Note: the PDK is modified. The flow below ran on IHP SG13G2 with a modified .lib file, in which the cells' delays, pin capacitances and power were randomly rescaled. The results are therefore not those of the original IHP SG13G2. The other PDK files (.lef, .gds, wire RC) are unchanged.

==> src/rtl/axi_pkg.sv <==
// Shared AXI-Lite definitions for the SRAM slave: response codes, bus widths,
// write-channel state encoding and the address-region decoder.
package axi_pkg;

    localparam int ADDR_W = 32;
    localparam int DATA_W = 32;

    typedef logic [1:0] resp_t;

    localparam resp_t RESP_OKAY   = 2'b00;
    localparam resp_t RESP_SLVERR = 2'b10;
    localparam resp_t RESP_DECERR = 2'b11;

    typedef enum logic [1:0] {
        IDLE,
        HAVE_AW,
        HAVE_W,
        RESP
    } wr_state_t;

    typedef enum logic [1:0] {
        REG_MEM,
        REG_ID,
        REG_BAD,
        REG_MISALIGN
    } region_t;

    // The full word index is compared, so no upper address bit can alias into the array.
    function automatic region_t decode_region(input logic [ADDR_W-1:0] addr,
                                              input int unsigned depth);
        logic [ADDR_W-1:0] idx;
        idx = {2'b00, addr[ADDR_W-1:2]};
        if (addr[1:0] != 2'b00) begin
            return REG_MISALIGN;
        end else if (idx < depth) begin
            return REG_MEM;
        end else if (idx == depth) begin
            return REG_ID;
        end else begin
            return REG_BAD;
        end
    endfunction

    function automatic resp_t write_resp(input region_t region);
        case (region)
            REG_MEM:      return RESP_OKAY;
            REG_ID:       return RESP_SLVERR;
            REG_MISALIGN: return RESP_SLVERR;
            default:      return RESP_DECERR;
        endcase
    endfunction

    function automatic resp_t read_resp(input region_t region);
        case (region)
            REG_MEM:      return RESP_OKAY;
            REG_ID:       return RESP_OKAY;
            REG_MISALIGN: return RESP_SLVERR;
            default:      return RESP_DECERR;
        endcase
    endfunction

endpackage

==> src/rtl/sram_slave_mem.sv <==
// Scratch word array: one synchronous write port, one combinational read port,
// cleared asynchronously while ARESETN is low.
module sram_slave_mem
    import axi_pkg::*;
#(
    parameter int DEPTH = 16,
    parameter int IDX_W = $clog2(DEPTH)
) (
    input  logic              ACLK,
    input  logic              ARESETN,
    input  logic              we,
    input  logic [IDX_W-1:0]  waddr,
    input  logic [DATA_W-1:0] wdata,
    input  logic [IDX_W-1:0]  raddr,
    output logic [DATA_W-1:0] rdata
);

    logic [DATA_W-1:0] mem [DEPTH];

    always_ff @(posedge ACLK or negedge ARESETN) begin
        if (!ARESETN) begin
            for (int i = 0; i < DEPTH; i++) begin
                mem[i] <= '0;
            end
        end else if (we) begin
            mem[waddr] <= wdata;
        end
    end

    assign rdata = mem[raddr];

endmodule

==> src/rtl/axi_lite_sram_slave.sv <==
// AXI4-Lite slave fronting a DEPTH-word scratch SRAM plus a read-only ID word
// at word index DEPTH; write and read channels run independently.
module axi_lite_sram_slave
    import axi_pkg::*;
#(
    parameter int          DEPTH    = 16,
    parameter logic [31:0] ID_VALUE = 32'h5A5A_0001
) (
    input  logic              ACLK,
    input  logic              ARESETN,
    input  logic              AWVALID,
    output logic              AWREADY,
    input  logic [ADDR_W-1:0] AWADDR,
    input  logic              WVALID,
    output logic              WREADY,
    input  logic [DATA_W-1:0] WDATA,
    output logic              BVALID,
    input  logic              BREADY,
    output logic [1:0]        BRESP,
    input  logic              ARVALID,
    output logic              ARREADY,
    input  logic [ADDR_W-1:0] ARADDR,
    output logic              RVALID,
    input  logic              RREADY,
    output logic [DATA_W-1:0] RDATA,
    output logic [1:0]        RRESP
);

    localparam int IDX_W = $clog2(DEPTH);

    wr_state_t         wr_state;
    wr_state_t         wr_state_nxt;
    logic [ADDR_W-1:0] aw_addr_q;
    logic [DATA_W-1:0] w_data_q;
    resp_t             bresp_q;

    logic              aw_hs;
    logic              w_hs;
    logic              b_hs;
    logic              commit;
    logic [ADDR_W-1:0] wr_addr;
    logic [DATA_W-1:0] wr_data;
    region_t           wr_region;
    logic              mem_we;

    logic              ar_hs;
    logic              r_hs;
    region_t           rd_region;
    logic [DATA_W-1:0] mem_rdata;
    logic              rvalid_q;
    logic [DATA_W-1:0] rdata_q;
    resp_t             rresp_q;

    // ------------------------------------------------------------------
    // Write channel
    // ------------------------------------------------------------------
    assign AWREADY = ARESETN && ((wr_state == IDLE) || (wr_state == HAVE_W));
    assign WREADY  = ARESETN && ((wr_state == IDLE) || (wr_state == HAVE_AW));
    assign BVALID  = (wr_state == RESP);
    assign BRESP   = bresp_q;

    assign aw_hs = AWVALID && AWREADY;
    assign w_hs  = WVALID && WREADY;
    assign b_hs  = BVALID && BREADY;

    always_comb begin
        wr_state_nxt = wr_state;
        case (wr_state)
            IDLE: begin
                if (aw_hs && w_hs) begin
                    wr_state_nxt = RESP;
                end else if (aw_hs) begin
                    wr_state_nxt = HAVE_AW;
                end else if (w_hs) begin
                    wr_state_nxt = HAVE_W;
                end
            end
            HAVE_AW: begin
                if (w_hs) begin
                    wr_state_nxt = RESP;
                end
            end
            HAVE_W: begin
                if (aw_hs) begin
                    wr_state_nxt = RESP;
                end
            end
            RESP: begin
                if (b_hs) begin
                    wr_state_nxt = IDLE;
                end
            end
            default: wr_state_nxt = IDLE;
        endcase
    end

    // The completing handshake may still be on the bus, so take it live rather than from the latch.
    assign commit    = (wr_state_nxt == RESP) && (wr_state != RESP);
    assign wr_addr   = aw_hs ? AWADDR : aw_addr_q;
    assign wr_data   = w_hs ? WDATA : w_data_q;
    assign wr_region = decode_region(wr_addr, DEPTH);
    assign mem_we    = commit && (wr_region == REG_MEM);

    always_ff @(posedge ACLK or negedge ARESETN) begin
        if (!ARESETN) begin
            wr_state  <= IDLE;
            aw_addr_q <= '0;
            w_data_q  <= '0;
            bresp_q   <= RESP_OKAY;
        end else begin
            wr_state <= wr_state_nxt;
            if (aw_hs) begin
                aw_addr_q <= AWADDR;
            end
            if (w_hs) begin
                w_data_q <= WDATA;
            end
            if (commit) begin
                bresp_q <= write_resp(wr_region);
            end
        end
    end

    sram_slave_mem #(
        .DEPTH (DEPTH),
        .IDX_W (IDX_W)
    ) u_mem (
        .ACLK    (ACLK),
        .ARESETN (ARESETN),
        .we      (mem_we),
        .waddr   (wr_addr[IDX_W+1:2]),
        .wdata   (wr_data),
        .raddr   (ARADDR[IDX_W+1:2]),
        .rdata   (mem_rdata)
    );

    // ------------------------------------------------------------------
    // Read channel
    // ------------------------------------------------------------------
    // ARREADY stays low through the R handshake cycle, so reads never overlap.
    assign ARREADY = ARESETN && !rvalid_q;
    assign RVALID  = rvalid_q;
    assign RDATA   = rdata_q;
    assign RRESP   = rresp_q;

    assign ar_hs     = ARVALID && ARREADY;
    assign r_hs      = rvalid_q && RREADY;
    assign rd_region = decode_region(ARADDR, DEPTH);

    always_ff @(posedge ACLK or negedge ARESETN) begin
        if (!ARESETN) begin
            rvalid_q <= 1'b0;
            rdata_q  <= '0;
            rresp_q  <= RESP_OKAY;
        end else if (ar_hs) begin
            rvalid_q <= 1'b1;
            rresp_q  <= read_resp(rd_region);
            case (rd_region)
                REG_MEM: rdata_q <= mem_rdata;
                REG_ID:  rdata_q <= ID_VALUE;
                default: rdata_q <= '0;
            endcase
        end else if (r_hs) begin
            rvalid_q <= 1'b0;
        end
    end

endmodule

==> config.mk <==
export PLATFORM = ihp-sg13g2
export DESIGN_NAME = axi_lite_sram_slave
export DESIGN_NICKNAME = d
export VERILOG_FILES = /design/src/rtl/axi_pkg.sv /design/src/rtl/sram_slave_mem.sv /design/src/rtl/axi_lite_sram_slave.sv
export SDC_FILE = /design/constraint.sdc
export NUM_CORES = 1
export LEC_CHECK = 0
export ABC_AREA = 1
export BUFFER_PORTS_ARGS = -buffer_cell sg13g2_buf_2
export CORE_MARGIN = 20
export CORE_UTILIZATION = 47
export CTS_BUF_LIST = sg13g2_buf_4
export DETAILED_ROUTE_END_ITERATION = 10
export LIB_FILES = /design/modified/sg13g2_stdcell_typ_1p20V_25C.lib
export PLACE_DENSITY_LB_ADDON = 0.2
export SLEW_MARGIN = 10
export SYNTH_ARGS = -nofsm -noshare
export SYNTH_HDL_FRONTEND = slang
export SYNTH_HIERARCHICAL = 1
export SYNTH_SLANG_ARGS = --single-unit
==> constraint.sdc <==
create_clock -name ACLK -period 2.2 [get_ports ACLK]
set_clock_uncertainty 0.2 [all_clocks]
set_input_delay 0.11 -clock ACLK [delete_from_list [all_inputs] [get_ports ACLK]]
set_output_delay 0.11 -clock ACLK [all_outputs]
set_load 0.005 [all_outputs]
==> ihp-sg13g2_excerpts/config.mk <==
# Excerpt of ihp-sg13g2/config.mk
# The design's config.mk overrides what is set with ?=.
export DONT_USE_CELLS += \
sg13g2_lgcp_1 \
sg13g2_sighold \
sg13g2_slgcp_1 \
sg13g2_dfrbp_2
export MIN_ROUTING_LAYER    ?= Metal2
export MAX_ROUTING_LAYER    ?= Metal5
==> ihp-sg13g2_excerpts/tech.lef <==
# Excerpt of ihp-sg13g2/lef/sg13g2_tech.lef
LAYER Metal1
  TYPE ROUTING ;
  DIRECTION HORIZONTAL ;
  PITCH 0.42 ;
  WIDTH 0.16 ;
END Metal1
LAYER Metal2
  TYPE ROUTING ;
  DIRECTION VERTICAL ;
  PITCH 0.48 ;
  WIDTH 0.20 ;
END Metal2
LAYER Metal3
  TYPE ROUTING ;
  DIRECTION HORIZONTAL ;
  PITCH 0.42 ;
  WIDTH 0.20 ;
END Metal3
LAYER Metal4
  TYPE ROUTING ;
  DIRECTION VERTICAL ;
  PITCH 0.48 ;
  WIDTH 0.20 ;
END Metal4
LAYER Metal5
  TYPE ROUTING ;
  DIRECTION HORIZONTAL ;
  PITCH 0.42 ;
  WIDTH 0.20 ;
END Metal5
# Excerpt of ihp-sg13g2/lef/sg13g2_stdcell.lef
SITE CoreSite
  CLASS CORE ;
  SIZE 0.48 BY 3.78 ;
END CoreSite
==> ihp-sg13g2_excerpts/setRC.tcl <==
# Excerpt of ihp-sg13g2/setRC.tcl
# kohm/um and pF/um, for estimates until the routed wires are extracted.
set_layer_rc -layer Metal2 -resistance 2.53519E-03 -capacitance 1.69121E-04
set_layer_rc -layer Metal3 -resistance 1.54329E-03 -capacitance 1.82832E-04
set_layer_rc -layer Metal4 -resistance 6.31424E-04 -capacitance 1.66454E-04
set_layer_rc -layer Metal5 -resistance 6.84051E-04 -capacitance 8.57431E-05
set_wire_rc -signal -resistance 2.07259E-03 -capacitance 1.73072E-04
set_wire_rc -clock -resistance 2.48603E-03 -capacitance 1.44812E-04
==> ihp-sg13g2_excerpts/modified/cells.lib <==
/* Modified .lib (not the original IHP SG13G2 values) */
/* An excerpt, not the whole library; the values are the modified ones that the flow read. Cells:
   for some kinds of gate, the type with the most instances after synthesis of the first run. It
   also covers part of the worst setup path after layout of the first run. Delay tables are given
   for some arcs of that path, cut to the rows and columns near its slews and loads. The other
   tables are samples, cut to their first index points. Other cells, attributes and tables are
   omitted. */
/* /design/modified/sg13g2_stdcell_typ_1p20V_25C.lib (modified) */
library (sg13g2_stdcell_typ_1p20V_25C) {
  delay_model : table_lookup;
  capacitive_load_unit (1,pf);
  leakage_power_unit : "1pW";
  time_unit : "1ns";
  voltage_unit : "1V";
  nom_voltage : 1.2;
  power_lut_template (POWER_7x7ds1) {
    variable_1 : input_transition_time;
    variable_2 : total_output_net_capacitance;
  }
  lu_table_template (TIMING_DELAY_7x7ds1) {
    variable_1 : input_net_transition;
    variable_2 : total_output_net_capacitance;
  }
  power_lut_template (passive_POWER_7x1ds1) {
    variable_1 : input_transition_time;
  }
  cell (sg13g2_a21oi_1) {
    area : 9.072;
    cell_leakage_power : 153.399;
    pin (Y) {
      direction : "output";
      function : "!((A1*A2)+B1)";
      max_capacitance : 0.3;
      timing () {
        related_pin : "A1";
        timing_sense : negative_unate;
        timing_type : combinational;
        cell_rise (TIMING_DELAY_7x7ds1) {
          index_1 ("0.0186, 0.0966");
          index_2 ("0.001, 0.0234, 0.039");
          values ( \
            "0.0347135, 0.13224, 0.198865", \
            "0.0537594, 0.15626, 0.223198" \
          );
        }
      }
    }
    pin (A1) {
      direction : "input";
      capacitance : 0.00253169;
      rise_capacitance : 0.00250817;
      fall_capacitance : 0.00255521;
    }
    pin (A2) {
      direction : "input";
      capacitance : 0.00256157;
      rise_capacitance : 0.00260049;
      fall_capacitance : 0.00252265;
    }
    pin (B1) {
      direction : "input";
      capacitance : 0.00241776;
      rise_capacitance : 0.00247699;
      fall_capacitance : 0.00235854;
    }
  }
  cell (sg13g2_and3_1) {
    area : 12.7008;
    cell_leakage_power : 139.329;
    pin (X) {
      direction : "output";
      function : "(A*B*C)";
      max_capacitance : 0.3;
      timing () {
        related_pin : "A";
        timing_sense : positive_unate;
        timing_type : combinational;
        cell_rise (TIMING_DELAY_7x7ds1) {
          index_1 ("0.0186, 0.0966, 0.174");
          index_2 ("0.001, 0.0234");
          values ( \
            "0.0629303, 0.115856", \
            "0.08519, 0.138473", \
            "0.101394, 0.155751" \
          );
        }
      }
    }
    pin (A) {
      direction : "input";
      capacitance : 0.00235822;
      rise_capacitance : 0.0023516;
      fall_capacitance : 0.00236483;
    }
    pin (B) {
      direction : "input";
      capacitance : 0.0023384;
      rise_capacitance : 0.00237757;
      fall_capacitance : 0.00229923;
    }
    pin (C) {
      direction : "input";
      capacitance : 0.00234591;
      rise_capacitance : 0.00239625;
      fall_capacitance : 0.00229557;
    }
  }
  cell (sg13g2_buf_2) {
    area : 9.072;
    pin (X) {
      direction : "output";
      function : "A";
      max_capacitance : 0.6;
      timing () {
        related_pin : "A";
        timing_sense : positive_unate;
        timing_type : combinational;
        cell_fall (TIMING_DELAY_7x7ds1) {
          index_1 ("0.0186, 0.0966");
          index_2 ("0.001, 0.0468");
          values ( \
            "0.065321, 0.131148", \
            "0.104142, 0.171359" \
          );
        }
      }
    }
    pin (A) {
      direction : "input";
      capacitance : 0.00259307;
      rise_capacitance : 0.00263637;
      fall_capacitance : 0.00254976;
    }
  }
  cell (sg13g2_buf_8) {
    area : 23.5872;
    cell_leakage_power : 561.079;
    pin (X) {
      direction : "output";
      function : "A";
      max_capacitance : 2.4;
    }
    pin (A) {
      direction : "input";
      capacitance : 0.00848012;
      rise_capacitance : 0.00862176;
      fall_capacitance : 0.00833849;
    }
  }
  cell (sg13g2_dfrbpq_1) {
    area : 48.9888;
    cell_leakage_power : 418.623;
    pin (Q) {
      direction : "output";
      function : "IQ";
      max_capacitance : 0.3;
      timing () {
        related_pin : "CLK";
        timing_sense : non_unate;
        timing_type : rising_edge;
        cell_rise (TIMING_DELAY_7x7ds1) {
          index_1 ("0.0186, 0.0966, 0.174");
          index_2 ("0.001, 0.0234");
          values ( \
            "0.0922241, 0.130718", \
            "0.114391, 0.153224", \
            "0.129536, 0.168297" \
          );
        }
      }
    }
    pin (CLK) {
      direction : "input";
      capacitance : 0.0034344;
      rise_capacitance : 0.00368199;
      fall_capacitance : 0.00314555;
      internal_power () {
        rise_power (passive_POWER_7x1ds1) {
          index_1 ("0.0186, 0.0966, 0.174");
          values ( \
            "0.0108259, 0.0104473, 0.0104732" \
          );
        }
      }
    }
    pin (D) {
      direction : "input";
      capacitance : 0.00176033;
      rise_capacitance : 0.00174782;
      fall_capacitance : 0.00177285;
    }
    pin (RESET_B) {
      direction : "input";
      capacitance : 0.00630746;
      rise_capacitance : 0.00631977;
      fall_capacitance : 0.00629719;
    }
    ff (IQ,IQN) {
      clear : "RESET_B'";
      clocked_on : "CLK";
      next_state : "D";
    }
  }
  cell (sg13g2_dlygate4sd3_1) {
    area : 16.3296;
    pin (X) {
      direction : "output";
      function : "A";
      max_capacitance : 0.3;
      timing () {
        related_pin : "A";
        timing_sense : positive_unate;
        timing_type : combinational;
        cell_rise (TIMING_DELAY_7x7ds1) {
          index_1 ("0.0186, 0.0966, 0.174");
          index_2 ("0.001, 0.0234");
          values ( \
            "0.369205, 0.452562", \
            "0.412666, 0.496064", \
            "0.444771, 0.52808" \
          );
        }
        cell_fall (TIMING_DELAY_7x7ds1) {
          index_1 ("0.0186, 0.0966");
          index_2 ("0.001, 0.0234");
          values ( \
            "0.384055, 0.467646", \
            "0.43022, 0.513785" \
          );
        }
      }
    }
    pin (A) {
      direction : "input";
      capacitance : 0.00148673;
      rise_capacitance : 0.00146833;
      fall_capacitance : 0.00150515;
    }
  }
  cell (sg13g2_inv_1) {
    area : 5.4432;
    cell_leakage_power : 91.9847;
    pin (Y) {
      direction : "output";
      function : "!(A)";
      max_capacitance : 0.3;
      timing () {
        related_pin : "A";
        timing_sense : negative_unate;
        timing_type : combinational;
        cell_rise (TIMING_DELAY_7x7ds1) {
          index_1 ("0.0186, 0.0966, 0.174");
          index_2 ("0.001, 0.0234, 0.039");
          values ( \
            "0.0131614, 0.054334, 0.0820077", \
            "0.0254934, 0.0815226, 0.110299", \
            "0.031654, 0.103059, 0.135192" \
          );
        }
      }
    }
    pin (A) {
      direction : "input";
      capacitance : 0.00255203;
      rise_capacitance : 0.00259809;
      fall_capacitance : 0.00250598;
    }
  }
  cell (sg13g2_mux2_1) {
    area : 18.144;
    cell_leakage_power : 344.875;
    pin (X) {
      direction : "output";
      function : "(!S*A0)+(S*A1)";
      max_capacitance : 0.3;
      timing () {
        related_pin : "A0";
        timing_sense : positive_unate;
        timing_type : combinational;
        cell_rise (TIMING_DELAY_7x7ds1) {
          index_1 ("0.0186, 0.0966");
          index_2 ("0.001, 0.0234, 0.039");
          values ( \
            "0.0824283, 0.156109, 0.202423", \
            "0.119481, 0.193509, 0.239924" \
          );
        }
      }
    }
    pin (A0) {
      direction : "input";
      capacitance : 0.00278055;
      rise_capacitance : 0.00282301;
      fall_capacitance : 0.00273808;
    }
    pin (A1) {
      direction : "input";
      capacitance : 0.00288461;
      rise_capacitance : 0.0029269;
      fall_capacitance : 0.00284232;
    }
    pin (S) {
      direction : "input";
      capacitance : 0.00505031;
      rise_capacitance : 0.00509659;
      fall_capacitance : 0.00500403;
    }
  }
  cell (sg13g2_nand2_1) {
    area : 7.2576;
    cell_leakage_power : 76.3709;
    pin (Y) {
      direction : "output";
      function : "!(A*B)";
      max_capacitance : 0.3;
      internal_power () {
        related_pin : "B";
        rise_power (POWER_7x7ds1) {
          index_1 ("0.0186, 0.0966");
          index_2 ("0.001, 0.0234, 0.039");
          values ( \
            "0.00117007, 0.00125857, 0.00124377", \
            "0.00107857, 0.00117692, 0.00118003" \
          );
        }
      }
    }
    pin (A) {
      direction : "input";
      capacitance : 0.00308795;
      rise_capacitance : 0.00313257;
      fall_capacitance : 0.00304332;
    }
    pin (B) {
      direction : "input";
      capacitance : 0.00318659;
      rise_capacitance : 0.00331275;
      fall_capacitance : 0.00306041;
    }
  }
  cell (sg13g2_nand2b_2) {
    area : 14.5152;
    pin (Y) {
      direction : "output";
      function : "!(!A_N*B)";
      max_capacitance : 0.6;
      timing () {
        related_pin : "B";
        timing_sense : negative_unate;
        timing_type : combinational;
        cell_fall (TIMING_DELAY_7x7ds1) {
          index_1 ("0.0186, 0.0966");
          index_2 ("0.001, 0.0468, 0.078");
          values ( \
            "0.0181477, 0.0852034, 0.12924", \
            "0.0320419, 0.112448, 0.156982" \
          );
        }
      }
    }
    pin (A_N) {
      direction : "input";
      capacitance : 0.00235366;
      rise_capacitance : 0.00238834;
      fall_capacitance : 0.00231899;
    }
    pin (B) {
      direction : "input";
      capacitance : 0.00600876;
      rise_capacitance : 0.00610797;
      fall_capacitance : 0.00590955;
    }
  }
  cell (sg13g2_nor2_1) {
    area : 7.2576;
    cell_leakage_power : 92.8743;
    pin (Y) {
      direction : "output";
      function : "!(A+B)";
      max_capacitance : 0.3;
      internal_power () {
        related_pin : "B";
        rise_power (POWER_7x7ds1) {
          index_1 ("0.0186, 0.0966");
          index_2 ("0.001, 0.0234");
          values ( \
            "0.00184645, 0.0021918", \
            "0.00177749, 0.00198243" \
          );
        }
      }
    }
    pin (A) {
      direction : "input";
      capacitance : 0.00337515;
      rise_capacitance : 0.00334352;
      fall_capacitance : 0.00340679;
    }
    pin (B) {
      direction : "input";
      capacitance : 0.00324016;
      rise_capacitance : 0.00332197;
      fall_capacitance : 0.00315833;
    }
  }
  cell (sg13g2_nor2b_1) {
    area : 9.072;
    pin (Y) {
      direction : "output";
      function : "!(A+!B_N)";
      max_capacitance : 0.3;
      timing () {
        related_pin : "A";
        timing_sense : negative_unate;
        timing_type : combinational;
        cell_rise (TIMING_DELAY_7x7ds1) {
          index_1 ("0.0186, 0.0966");
          index_2 ("0.001, 0.0234, 0.039");
          values ( \
            "0.0226061, 0.107576, 0.165284", \
            "0.0372826, 0.13015, 0.187932" \
          );
        }
      }
    }
    pin (A) {
      direction : "input";
      capacitance : 0.00324506;
      rise_capacitance : 0.00332709;
      fall_capacitance : 0.00316303;
    }
    pin (B_N) {
      direction : "input";
      capacitance : 0.00251518;
      rise_capacitance : 0.0025487;
      fall_capacitance : 0.00248167;
    }
  }
  cell (sg13g2_o21ai_1) {
    area : 9.072;
    cell_leakage_power : 150.702;
    pin (Y) {
      direction : "output";
      function : "!((A1+A2)*B1)";
      max_capacitance : 0.3;
      timing () {
        related_pin : "A2";
        timing_sense : negative_unate;
        timing_type : combinational;
        cell_rise (TIMING_DELAY_7x7ds1) {
          index_1 ("0.0186, 0.0966");
          index_2 ("0.001, 0.0234");
          values ( \
            "0.0473719, 0.175255", \
            "0.0711969, 0.204114" \
          );
        }
      }
    }
    pin (A1) {
      direction : "input";
      capacitance : 0.00310183;
      rise_capacitance : 0.00318705;
      fall_capacitance : 0.00301661;
    }
    pin (A2) {
      direction : "input";
      capacitance : 0.00307335;
      rise_capacitance : 0.00324534;
      fall_capacitance : 0.00290137;
    }
    pin (B1) {
      direction : "input";
      capacitance : 0.00295286;
      rise_capacitance : 0.00303565;
      fall_capacitance : 0.00287007;
    }
  }
  cell (sg13g2_or2_1) {
    area : 9.072;
    cell_leakage_power : 130.98;
    pin (X) {
      direction : "output";
      function : "(A+B)";
      max_capacitance : 0.3;
      timing () {
        related_pin : "B";
        timing_sense : positive_unate;
        timing_type : combinational;
        cell_fall (TIMING_DELAY_7x7ds1) {
          index_1 ("0.0186, 0.0966");
          index_2 ("0.001, 0.0234");
          values ( \
            "0.0713935, 0.12516", \
            "0.0979209, 0.152405" \
          );
        }
      }
    }
    pin (A) {
      direction : "input";
      capacitance : 0.00199969;
      rise_capacitance : 0.00199203;
      fall_capacitance : 0.00200733;
    }
    pin (B) {
      direction : "input";
      capacitance : 0.00186067;
      rise_capacitance : 0.00190266;
      fall_capacitance : 0.00181867;
    }
  }
}
# results with the modified .lib
=== The excerpt's cells in the synthesized netlist of the first run ===
{| class="wikitable"
|+ Instances and area
! cell !! count !! area of all instances (um^2)
|-
| nand2_1 || 680 || 4935.2
|-
| dfrbpq_1 || 615 || 30128.1
|-
| nor2_1 || 374 || 2714.3
|-
| a21oi_1 || 293 || 2658.1
|-
| inv_1 || 291 || 1584.0
|-
| o21ai_1 || 259 || 2349.6
|-
| buf_8 || 100 || 2358.7
|-
| buf_2 || 35 || 317.5
|-
| mux2_1 || 34 || 616.9
|-
| nand2b_2 || 31 || 450.0
|-
| nor2b_1 || 13 || 117.9
|-
| and3_1 || 1 || 12.7
|-
| or2_1 || 1 || 9.1
|-
| types not in the excerpt (16) || 843 || 10206.0
|-
| all cells || 3570 || 58458.2
|}

=== Worst setup path after layout of the first run, arc by arc ===
Loads are pin plus wire capacitance. Wire resistance can move a delay away from a plain table lookup.

* Path kind: input port to flip-flop
* Arrival at the input port: 0.1100 ns

{| class="wikitable"
|+ Arcs
! cell !! pins !! transitions !! input wire delay (ns) !! input slew (ns) !! fanout !! load (pF) !! arc delay (ns) !! output arrival (ns)
|-
| dlygate4sd3_1 || A->X || fall->fall || 0.0001 || 0.0002 || 1 || 0.0072 || 0.3962 || 0.5063
|-
| buf_2 || A->X || fall->fall || 0.0001 || 0.0518 || 1 || 0.0025 || 0.0841 || 0.5905
|-
| dlygate4sd3_1 || A->X || fall->fall || 0.0000 || 0.0204 || 1 || 0.0023 || 0.3898 || 0.9803
|-
| or2_1 || B->X || fall->fall || 0.0000 || 0.0374 || 1 || 0.0106 || 0.1007 || 1.0811
|-
| dlygate4sd3_1 || A->X || fall->fall || 0.0002 || 0.0406 || 3 || 0.0156 || 0.4514 || 1.5328
|-
| nor2b_1 || A->Y || fall->rise || 0.0001 || 0.0816 || 1 || 0.0024 || 0.0402 || 1.5731
|-
| dlygate4sd3_1 || A->X || rise->rise || 0.0000 || 0.0326 || 2 || 0.0121 || 0.4183 || 1.9914
|-
| nand2b_2 || B->Y || rise->fall || 0.0001 || 0.0726 || 7 || 0.0367 || 0.0867 || 2.0782
|-
| o21ai_1 || A2->Y || fall->rise || 0.0008 || 0.0831 || 1 || 0.0052 || 0.0917 || 2.1706
|-
| dlygate4sd3_1 || A->X || rise->rise || 0.0001 || 0.0753 || 1 || 0.0052 || 0.4166 || 2.5873
|}

* Arrival time: 2.5873 ns
* Required time: 2.5793 ns
* Path slack: -0.0080 ns

# results with the modified .lib
==> impl_metrics.yaml, run 1 <==
routing:
  drt_first_pass_iters: 5
  wl_metal4_mm: 4.488
  routed_wl_mm: 139.3
  drc: 0
  drt-wirelength-per-cell_microns: 27.83
  dr_wl_metal3_mm: 62.56
  postRouteAntennaNets: 0
  metal2Wirelength_mm: 72.18
  viasPerCell: 5.854
  topRoutingLayerUsed: "Metal5"
  dr.first_iter.drc_count: 1490
  vias: 29300
critical_path:
  crit_fanout: 7
  required_ns: 2.58
  crit_type: "in2reg"
  cp-start-kind: "primary input"
  endpoint_kind: "flip-flop"
  r2r_slack_ns: 0.07
  worstPathArrival_ns: 2.59
synth:
  syn-num-nets: 3673
  netlist_instances: 3570
  synth_cell_types: 29
  synthTopCellsByArea: "dfrbpq_1 52%, nand2_1 8.4%, nand3_1 6.6%"
  synth-seq-area-share: 0.5154
  yosysWarnings: 4
  synth_area_sq_mm: 0.05846
  synth_ff_type: "dfrbpq_1"
  ys_seq_elements: 615
  synth_top_area_frac: 0.5154
  avgSynthCellArea_sq_um: 16.37
  synth_top_cell_by_area: "dfrbpq_1"
die:
  start_util: 0.4771
  die_x_microns: 392.7
  die_h_microns: 392.7
  ios: 144
  rows: 92
  fp.coreArea_sq_mm: 0.1225
  well_tap_count: 0
  die_area_sq_mm: 0.1542
power:
  p_per_area_mw_per_mm2: 319.0
  leakagePower_nw: 4737
  peakVddDrop_mv: 9.868
layout:
  drive_gt1_frac: 0.1415
  antennaDiodeCount: 0
  fillers: 6271
  post-route-cell-area_sq_mm: 0.07472
  final_cell_mix: "743 x dlygate4sd3_1, 679 x nand2_1, 615 x dfrbpq_1"
  fin_cells: 5005
  final_common_cell: "dlygate4sd3_1"
  synthToLayoutAreaGrowth_pct: 27.81
  fin_nets: 5046
clock_network:
  numCtsBuffers: 167
  cts.path.max_buffers: 4
  clk_pin_slew_worst_paths_ns: 0.06
  clk_latency_ns: 0.66
  cts_root_buf: "buf_4"
  cts_tree: "done"
  numClockSinks: 615
  h-tree-depth: 5
place:
  dp.cells: 3992
  routabilityCongestion: 0.4916
  dp_hpwl_mm: 92.33
  postPlaceCellArea_sq_mm: 0.05849
  port_buffers: 143
sta:
  holdWs_ns: -0.006087
  period_share: 1.004
  min_period_ns: 2.208
  drv_fanout: 1
  fin_ws_ns: -0.008030
  maxSlewHeadroom: 0.7557
  hold_viol: 3
  report.final.setup_viol: 2
  setup-tns-final_ns: -0.01520
  tightest_slew_ns: 0.6125
  fmax_mhz: 452.9
  slew_violations: 0
status:
  status: "finished, violations left"
  violations: "negative hold slack, max-fanout violations, negative setup slack"
global_route:
  grt_overflow: 0
  antenna_found_initial: 0
  grt_start_max_net_pins: 17
  grt_pass1_vias: 29750
  grt_pass1_wl_mm: 212.2
  gr-usage-all-layers: 0.1156
flow_run:
  cap_violations: 0
min_path:
  hold_path_class: "reg2reg"
[flip-flops by register name, summed over array words and instances (netlist names)]
register   flops
BRESP          2
RDATA         32
RRESP          2
RVALID         1
aw_addr_q     32
u_mem/mem    512
w_data_q      32
wr_state       2
[cells by family after synthesis]
logic type             count (synthesis)  share of synthesized area
and+or+nand+nor                     1799                     0.2538
AOI/OAI and AO/OA                    553                    0.08591
buffers and inverters                569                     0.1344
DFF                                  615                     0.5154
muxes                                 34                    0.01055
[where the power goes]
group	total [mW]	switching [mW]	internal (mW)
clock	5.30	3.33	1.96
combinational	3.24	2.45	0.790
sequential	15.3	0.130	15.2
total	23.8	5.92	17.9
[synthesized netlist by cell type (4+ instances only)]
| library cell | instances |
|---|---|
| nand2_1 | 680 |
| buf_4 | 30 |
| nand2b_1 | 147 |
| nand2_2 | 101 |
| buf_2 | 35 |
| inv_1 | 291 |
| nor2_2 | 11 |
| nand2b_2 | 31 |
| buf_16 | 61 |
| nor2_1 | 374 |
| nor4_1 | 7 |
| nor2b_1 | 13 |
| mux2_1 | 34 |
| nand3_1 | 423 |
| o21ai_1 | 259 |
| nor2b_2 | 4 |
| buf_1 | 47 |
| dfrbpq_1 | 615 |
| buf_8 | 100 |
| a21oi_1 | 293 |
[through the flow]
stage | hold slack [ns] | setup slack, ns | power (mW) | util
after global routing | 0.003959 | -0.02209 | 24.67 | 0.6098
after floorplan | -0.03906 | 0.6975 | 17.14 | -
after detailed placement | -0.03090 | 0.1369 | 18.32 | 0.4774
final | -0.006087 | -0.008030 | 23.84 | 0.6098
after global placement | -0.03294 | 0.1578 | 18.33 | 0.4774
after CTS | 0.0009518 | 0.003560 | 23.64 | 0.6026
[layout make-up]
cell class / instances / area [sq um] / share of cell area
multi-input cells: 2386 / 20490 / 0.2742
flip-flops and latches: 615 / 30130 / 0.4032
clock buffers: 220 / 3193 / 0.04274
clock inverters: 11 / 83.46 / 0.001117
repair buffers: 1477 / 19190 / 0.2568
inverters: 296 / 1638 / 0.02193
[critical path: stages]
cell	delay, ns
dlygate4sd3_1	0.40
buf_2	0.08
dlygate4sd3_1	0.39
or2_1	0.10
dlygate4sd3_1	0.45
nor2b_1	0.04
dlygate4sd3_1	0.42
nand2b_2	0.09
o21ai_1	0.09
dlygate4sd3_1	0.42
[metal layers]
metal,up-vias,track usage
Metal1,14750,-
Metal5,-,0
Metal2,13900,0.2817
Metal4,6,0.001524
Metal3,641,0.1883
[timing repair]
item                                   CTS  global route
hold buffers                           739             9
resized for setup                        0            68
setup endpoints to repair                0           450
endpoints found under the hold margin  662            11
setup buffers                            0            40
[worst paths after layout]
check	from	end	depth (start not counted)
setup / recovery	ARADDR[1]	RDATA[31]	10
hold / removal	u_mem/mem[238]	u_mem/mem[238]	2
setup reg to reg	wr_state[0]	u_mem/mem[173]	20
hold reg to reg	u_mem/mem[238]	u_mem/mem[238]	2
max in group asynchronous	ARESETN	u_mem/mem[88]	8
min in group asynchronous	ARESETN	aw_addr_q[21]	3
(Power assumes the default switching activity.)
==> run 2, diff against run 1 <==
--- a/config.mk
+++ b/config.mk
@@ -5,12 +5,12 @@
 export SDC_FILE = /design/constraint.sdc
 export NUM_CORES = 1
 export LEC_CHECK = 0
-export ABC_AREA = 1
 export BUFFER_PORTS_ARGS = -buffer_cell sg13g2_buf_2
 export CORE_MARGIN = 20
 export CORE_UTILIZATION = 47
 export CTS_BUF_LIST = sg13g2_buf_4
 export DETAILED_ROUTE_END_ITERATION = 10
+export HOLD_SLACK_MARGIN = 0.1
 export LIB_FILES = /design/modified/sg13g2_stdcell_typ_1p20V_25C.lib
 export PLACE_DENSITY_LB_ADDON = 0.2
 export SLEW_MARGIN = 10
# results with the modified .lib
==> impl_metrics.yaml, run 2 <==
synth:
  synth_cell_types: 32
  synthXorXnorAreaFrac: 0
  yosys.area_share.simple: 0.03105
  syn-num-nets: 1889
  ys_seq_elements: 615
  netlist_instances: 1786
  synth-seq-area-share: 0.5793
  synth_top_cell_by_area: "dfrbpq_1"
  synth_ff_type: "dfrbpq_1"
  synthTopCellsByArea: "dfrbpq_1 58%, mux2_1 20%, mux4_1 9.4%"
  synthMuxAreaShare: 0.2954
  synth_comb_area_leader: "multiplexers"
  yosysMostFrequentCell: "dfrbpq_1"
  synth_compound_area_frac: 0.02036
  yosysWarnings: 4
  synth_common_cells: "615 x dfrbpq_1, 578 x mux2_1, 128 x mux4_1"
  synth_top_area_frac: 0.5793
  synth_area_sq_mm: 0.05201
  avgSynthCellArea_sq_um: 29.12
sta:
  fmax_mhz: 448.7
  tightest_slew_ns: 0.4271
  min_period_ns: 2.229
  holdWs_ns: 0.09299
  maxSlewHeadroom: 0.8297
  drv_fanout: 1
  period_share: 1.013
  slew_violations: 0
  report.final.setup_viol: 2
  hold_viol: 0
  fin_ws_ns: -0.02874
  grt_setup_unrepaired: "no"
power:
  total_power_mw: 23.51
  leakagePower_nw: 4225
  p_per_area_mw_per_mm2: 341.6
  peakVddDrop_mv: 7.873
critical_path:
  path_cells: "dlygate4sd3_1, buf_2, nor4_1, dlygate4sd3_1, nand4_1, dlygate4sd3_1, nor3_2, nor2b_2, buf_1, dlygate4sd3_1, a21o_1"
  crit_slowest_cell: "dlygate4sd3_1"
  cp_top_family: "buffers and inverters"
  cp-start-kind: "primary input"
  endpoint_kind: "flip-flop"
  crit_buf_inv: 6
  cp_slowest_stage_delay_ns: 0.48
  required_ns: 2.58
  critPathMostFrequentCell: "dlygate4sd3_1"
  crit_type: "in2reg"
  worstPathArrival_ns: 2.61
  crit_fanout: 8
clock_network:
  clk_latency_ns: 0.65
  clk_pin_slew_worst_paths_ns: 0.05
  numCtsBuffers: 168
  cts_root_buf: "buf_4"
  h-tree-depth: 5
  cts_tree: "done"
  numClockSinks: 615
  cts.path.max_buffers: 4
flow_run:
  cap_violations: 0
die:
  die_x_microns: 372.7
  well_tap_count: 0
  ios: 144
  rows: 87
  die_h_microns: 372.7
  start_util: 0.4762
  fp.coreArea_sq_mm: 0.1092
  die_area_sq_mm: 0.1389
layout:
  final_common_cell: "dlygate4sd3_1"
  fin_nets: 3147
  post-route-cell-area_sq_mm: 0.06883
  antennaDiodeCount: 0
  synthToLayoutAreaGrowth_pct: 32.34
  regMostFlops: "u_mem/mem"
  drive_gt1_frac: 0.1600
  largest_reg_flops: 512
  fillers: 4899
  utilization: 0.6302
  final_cell_mix: "786 x dlygate4sd3_1, 615 x dfrbpq_1, 578 x mux2_1"
place:
  dp_hpwl_mm: 71.87
  postPlaceCellArea_sq_mm: 0.05256
  routabilityCongestion: 0.5453
  port_buffers: 143
routing:
  dr.first_iter.drc_count: 725
  drt-wirelength-per-cell_microns: 36.98
  dr_wl_metal3_mm: 53.86
  routed_wl_mm: 114.9
  viasPerCell: 6.376
  metal2Wirelength_mm: 58.36
  postRouteAntennaNets: 0
  vias: 19810
  drt_first_pass_iters: 5
  wl_metal4_mm: 2.662
  drc: 0
global_route:
  grt_pass1_wl_mm: 161.3
  grt_start_max_net_pins: 17
  grt_pass1_vias: 20750
  antenna_found_initial: 0
  grt_overflow: 0
  gr-usage-all-layers: 0.1006
min_path:
  hold_path_class: "reg2reg"
status:
  status: "finished, violations left"
  violations: "max-fanout violations, negative setup slack"
## run 2: worst reg2reg max path, stage by stage, from the launching register on
cell	delay (ns)
dfrbpq_1	0.14
nor2b_1	0.03
nand2_1	0.02
dlygate4sd3_1	0.43
buf_2	0.26
buf_2	0.22
mux2_1	0.29
buf_1	0.22
mux2_1	0.18
## run 2: logic make-up (layout without fill, tap and decap cells)
kind of cell,after synthesis,after routing
and+or+nand+nor,173,173
muxes,706,706
AOI/OAI and AO/OA,94,94
buffers and inverters,198,1519
DFF,615,615
## run 2: worst paths after layout
path / from / to / slack, ns / cells after the start
max: ARADDR[7] / RDATA[23] / -0.03 / 11
min: w_data_q[21] / w_data_q[21] / 0.09 / 1
max reg2reg: wr_state[1] / u_mem/mem[507] / 0.13 / 8
min reg2reg: w_data_q[21] / w_data_q[21] / 0.09 / 1
max in group asynchronous: ARESETN / u_mem/mem[76] / 0.38 / 8
min in group asynchronous: ARESETN / wr_state[1] / 0.26 / 4
## run 2: layout make-up
cell class / instances / area [sq um] / share of cell area
multi-input cells: 973 / 18040 / 0.2621
flip-flops and latches: 615 / 30130 / 0.4377
clock buffers: 223 / 3237 / 0.04702
clock inverters: 10 / 72.58 / 0.001054
inverters: 2 / 10.89 / 0.0001582
repair buffers: 1284 / 17350 / 0.2520
## run 2: where the power goes
part	switching [mW]	internal, mW	total, mW
clock	3.27	1.98	5.25
sequential	0.171	15.5	15.7
combinational	1.72	0.828	2.55
## run 2: repair_timing
item	4_1_cts	5_1_grt
endpoints found under the hold margin	711	310
setup buffers	0	8
gates resized for setup	0	2
endpoints found under the setup margin	0	112
hold buffers	463	325
## run 2: metrics by stage
stage,setup TNS (ns),setup slack (ns),instances
global route,0,0.001400,3107
global placement,0,0.02213,2080
CTS,0,0.01236,2776
finish,-0.05511,-0.02874,3107
detailed placement,0,0.03558,2080
floorplan,0,0.6120,1786
## run 2: per-layer routing
metal,vias up,global-route usage,share of wire
Metal1,9808,-,-
Metal2,9716,0.2282,0.51
Metal4,2,0.003982,0.023
Metal5,-,0,0.000052
Metal3,284,0.1754,0.47
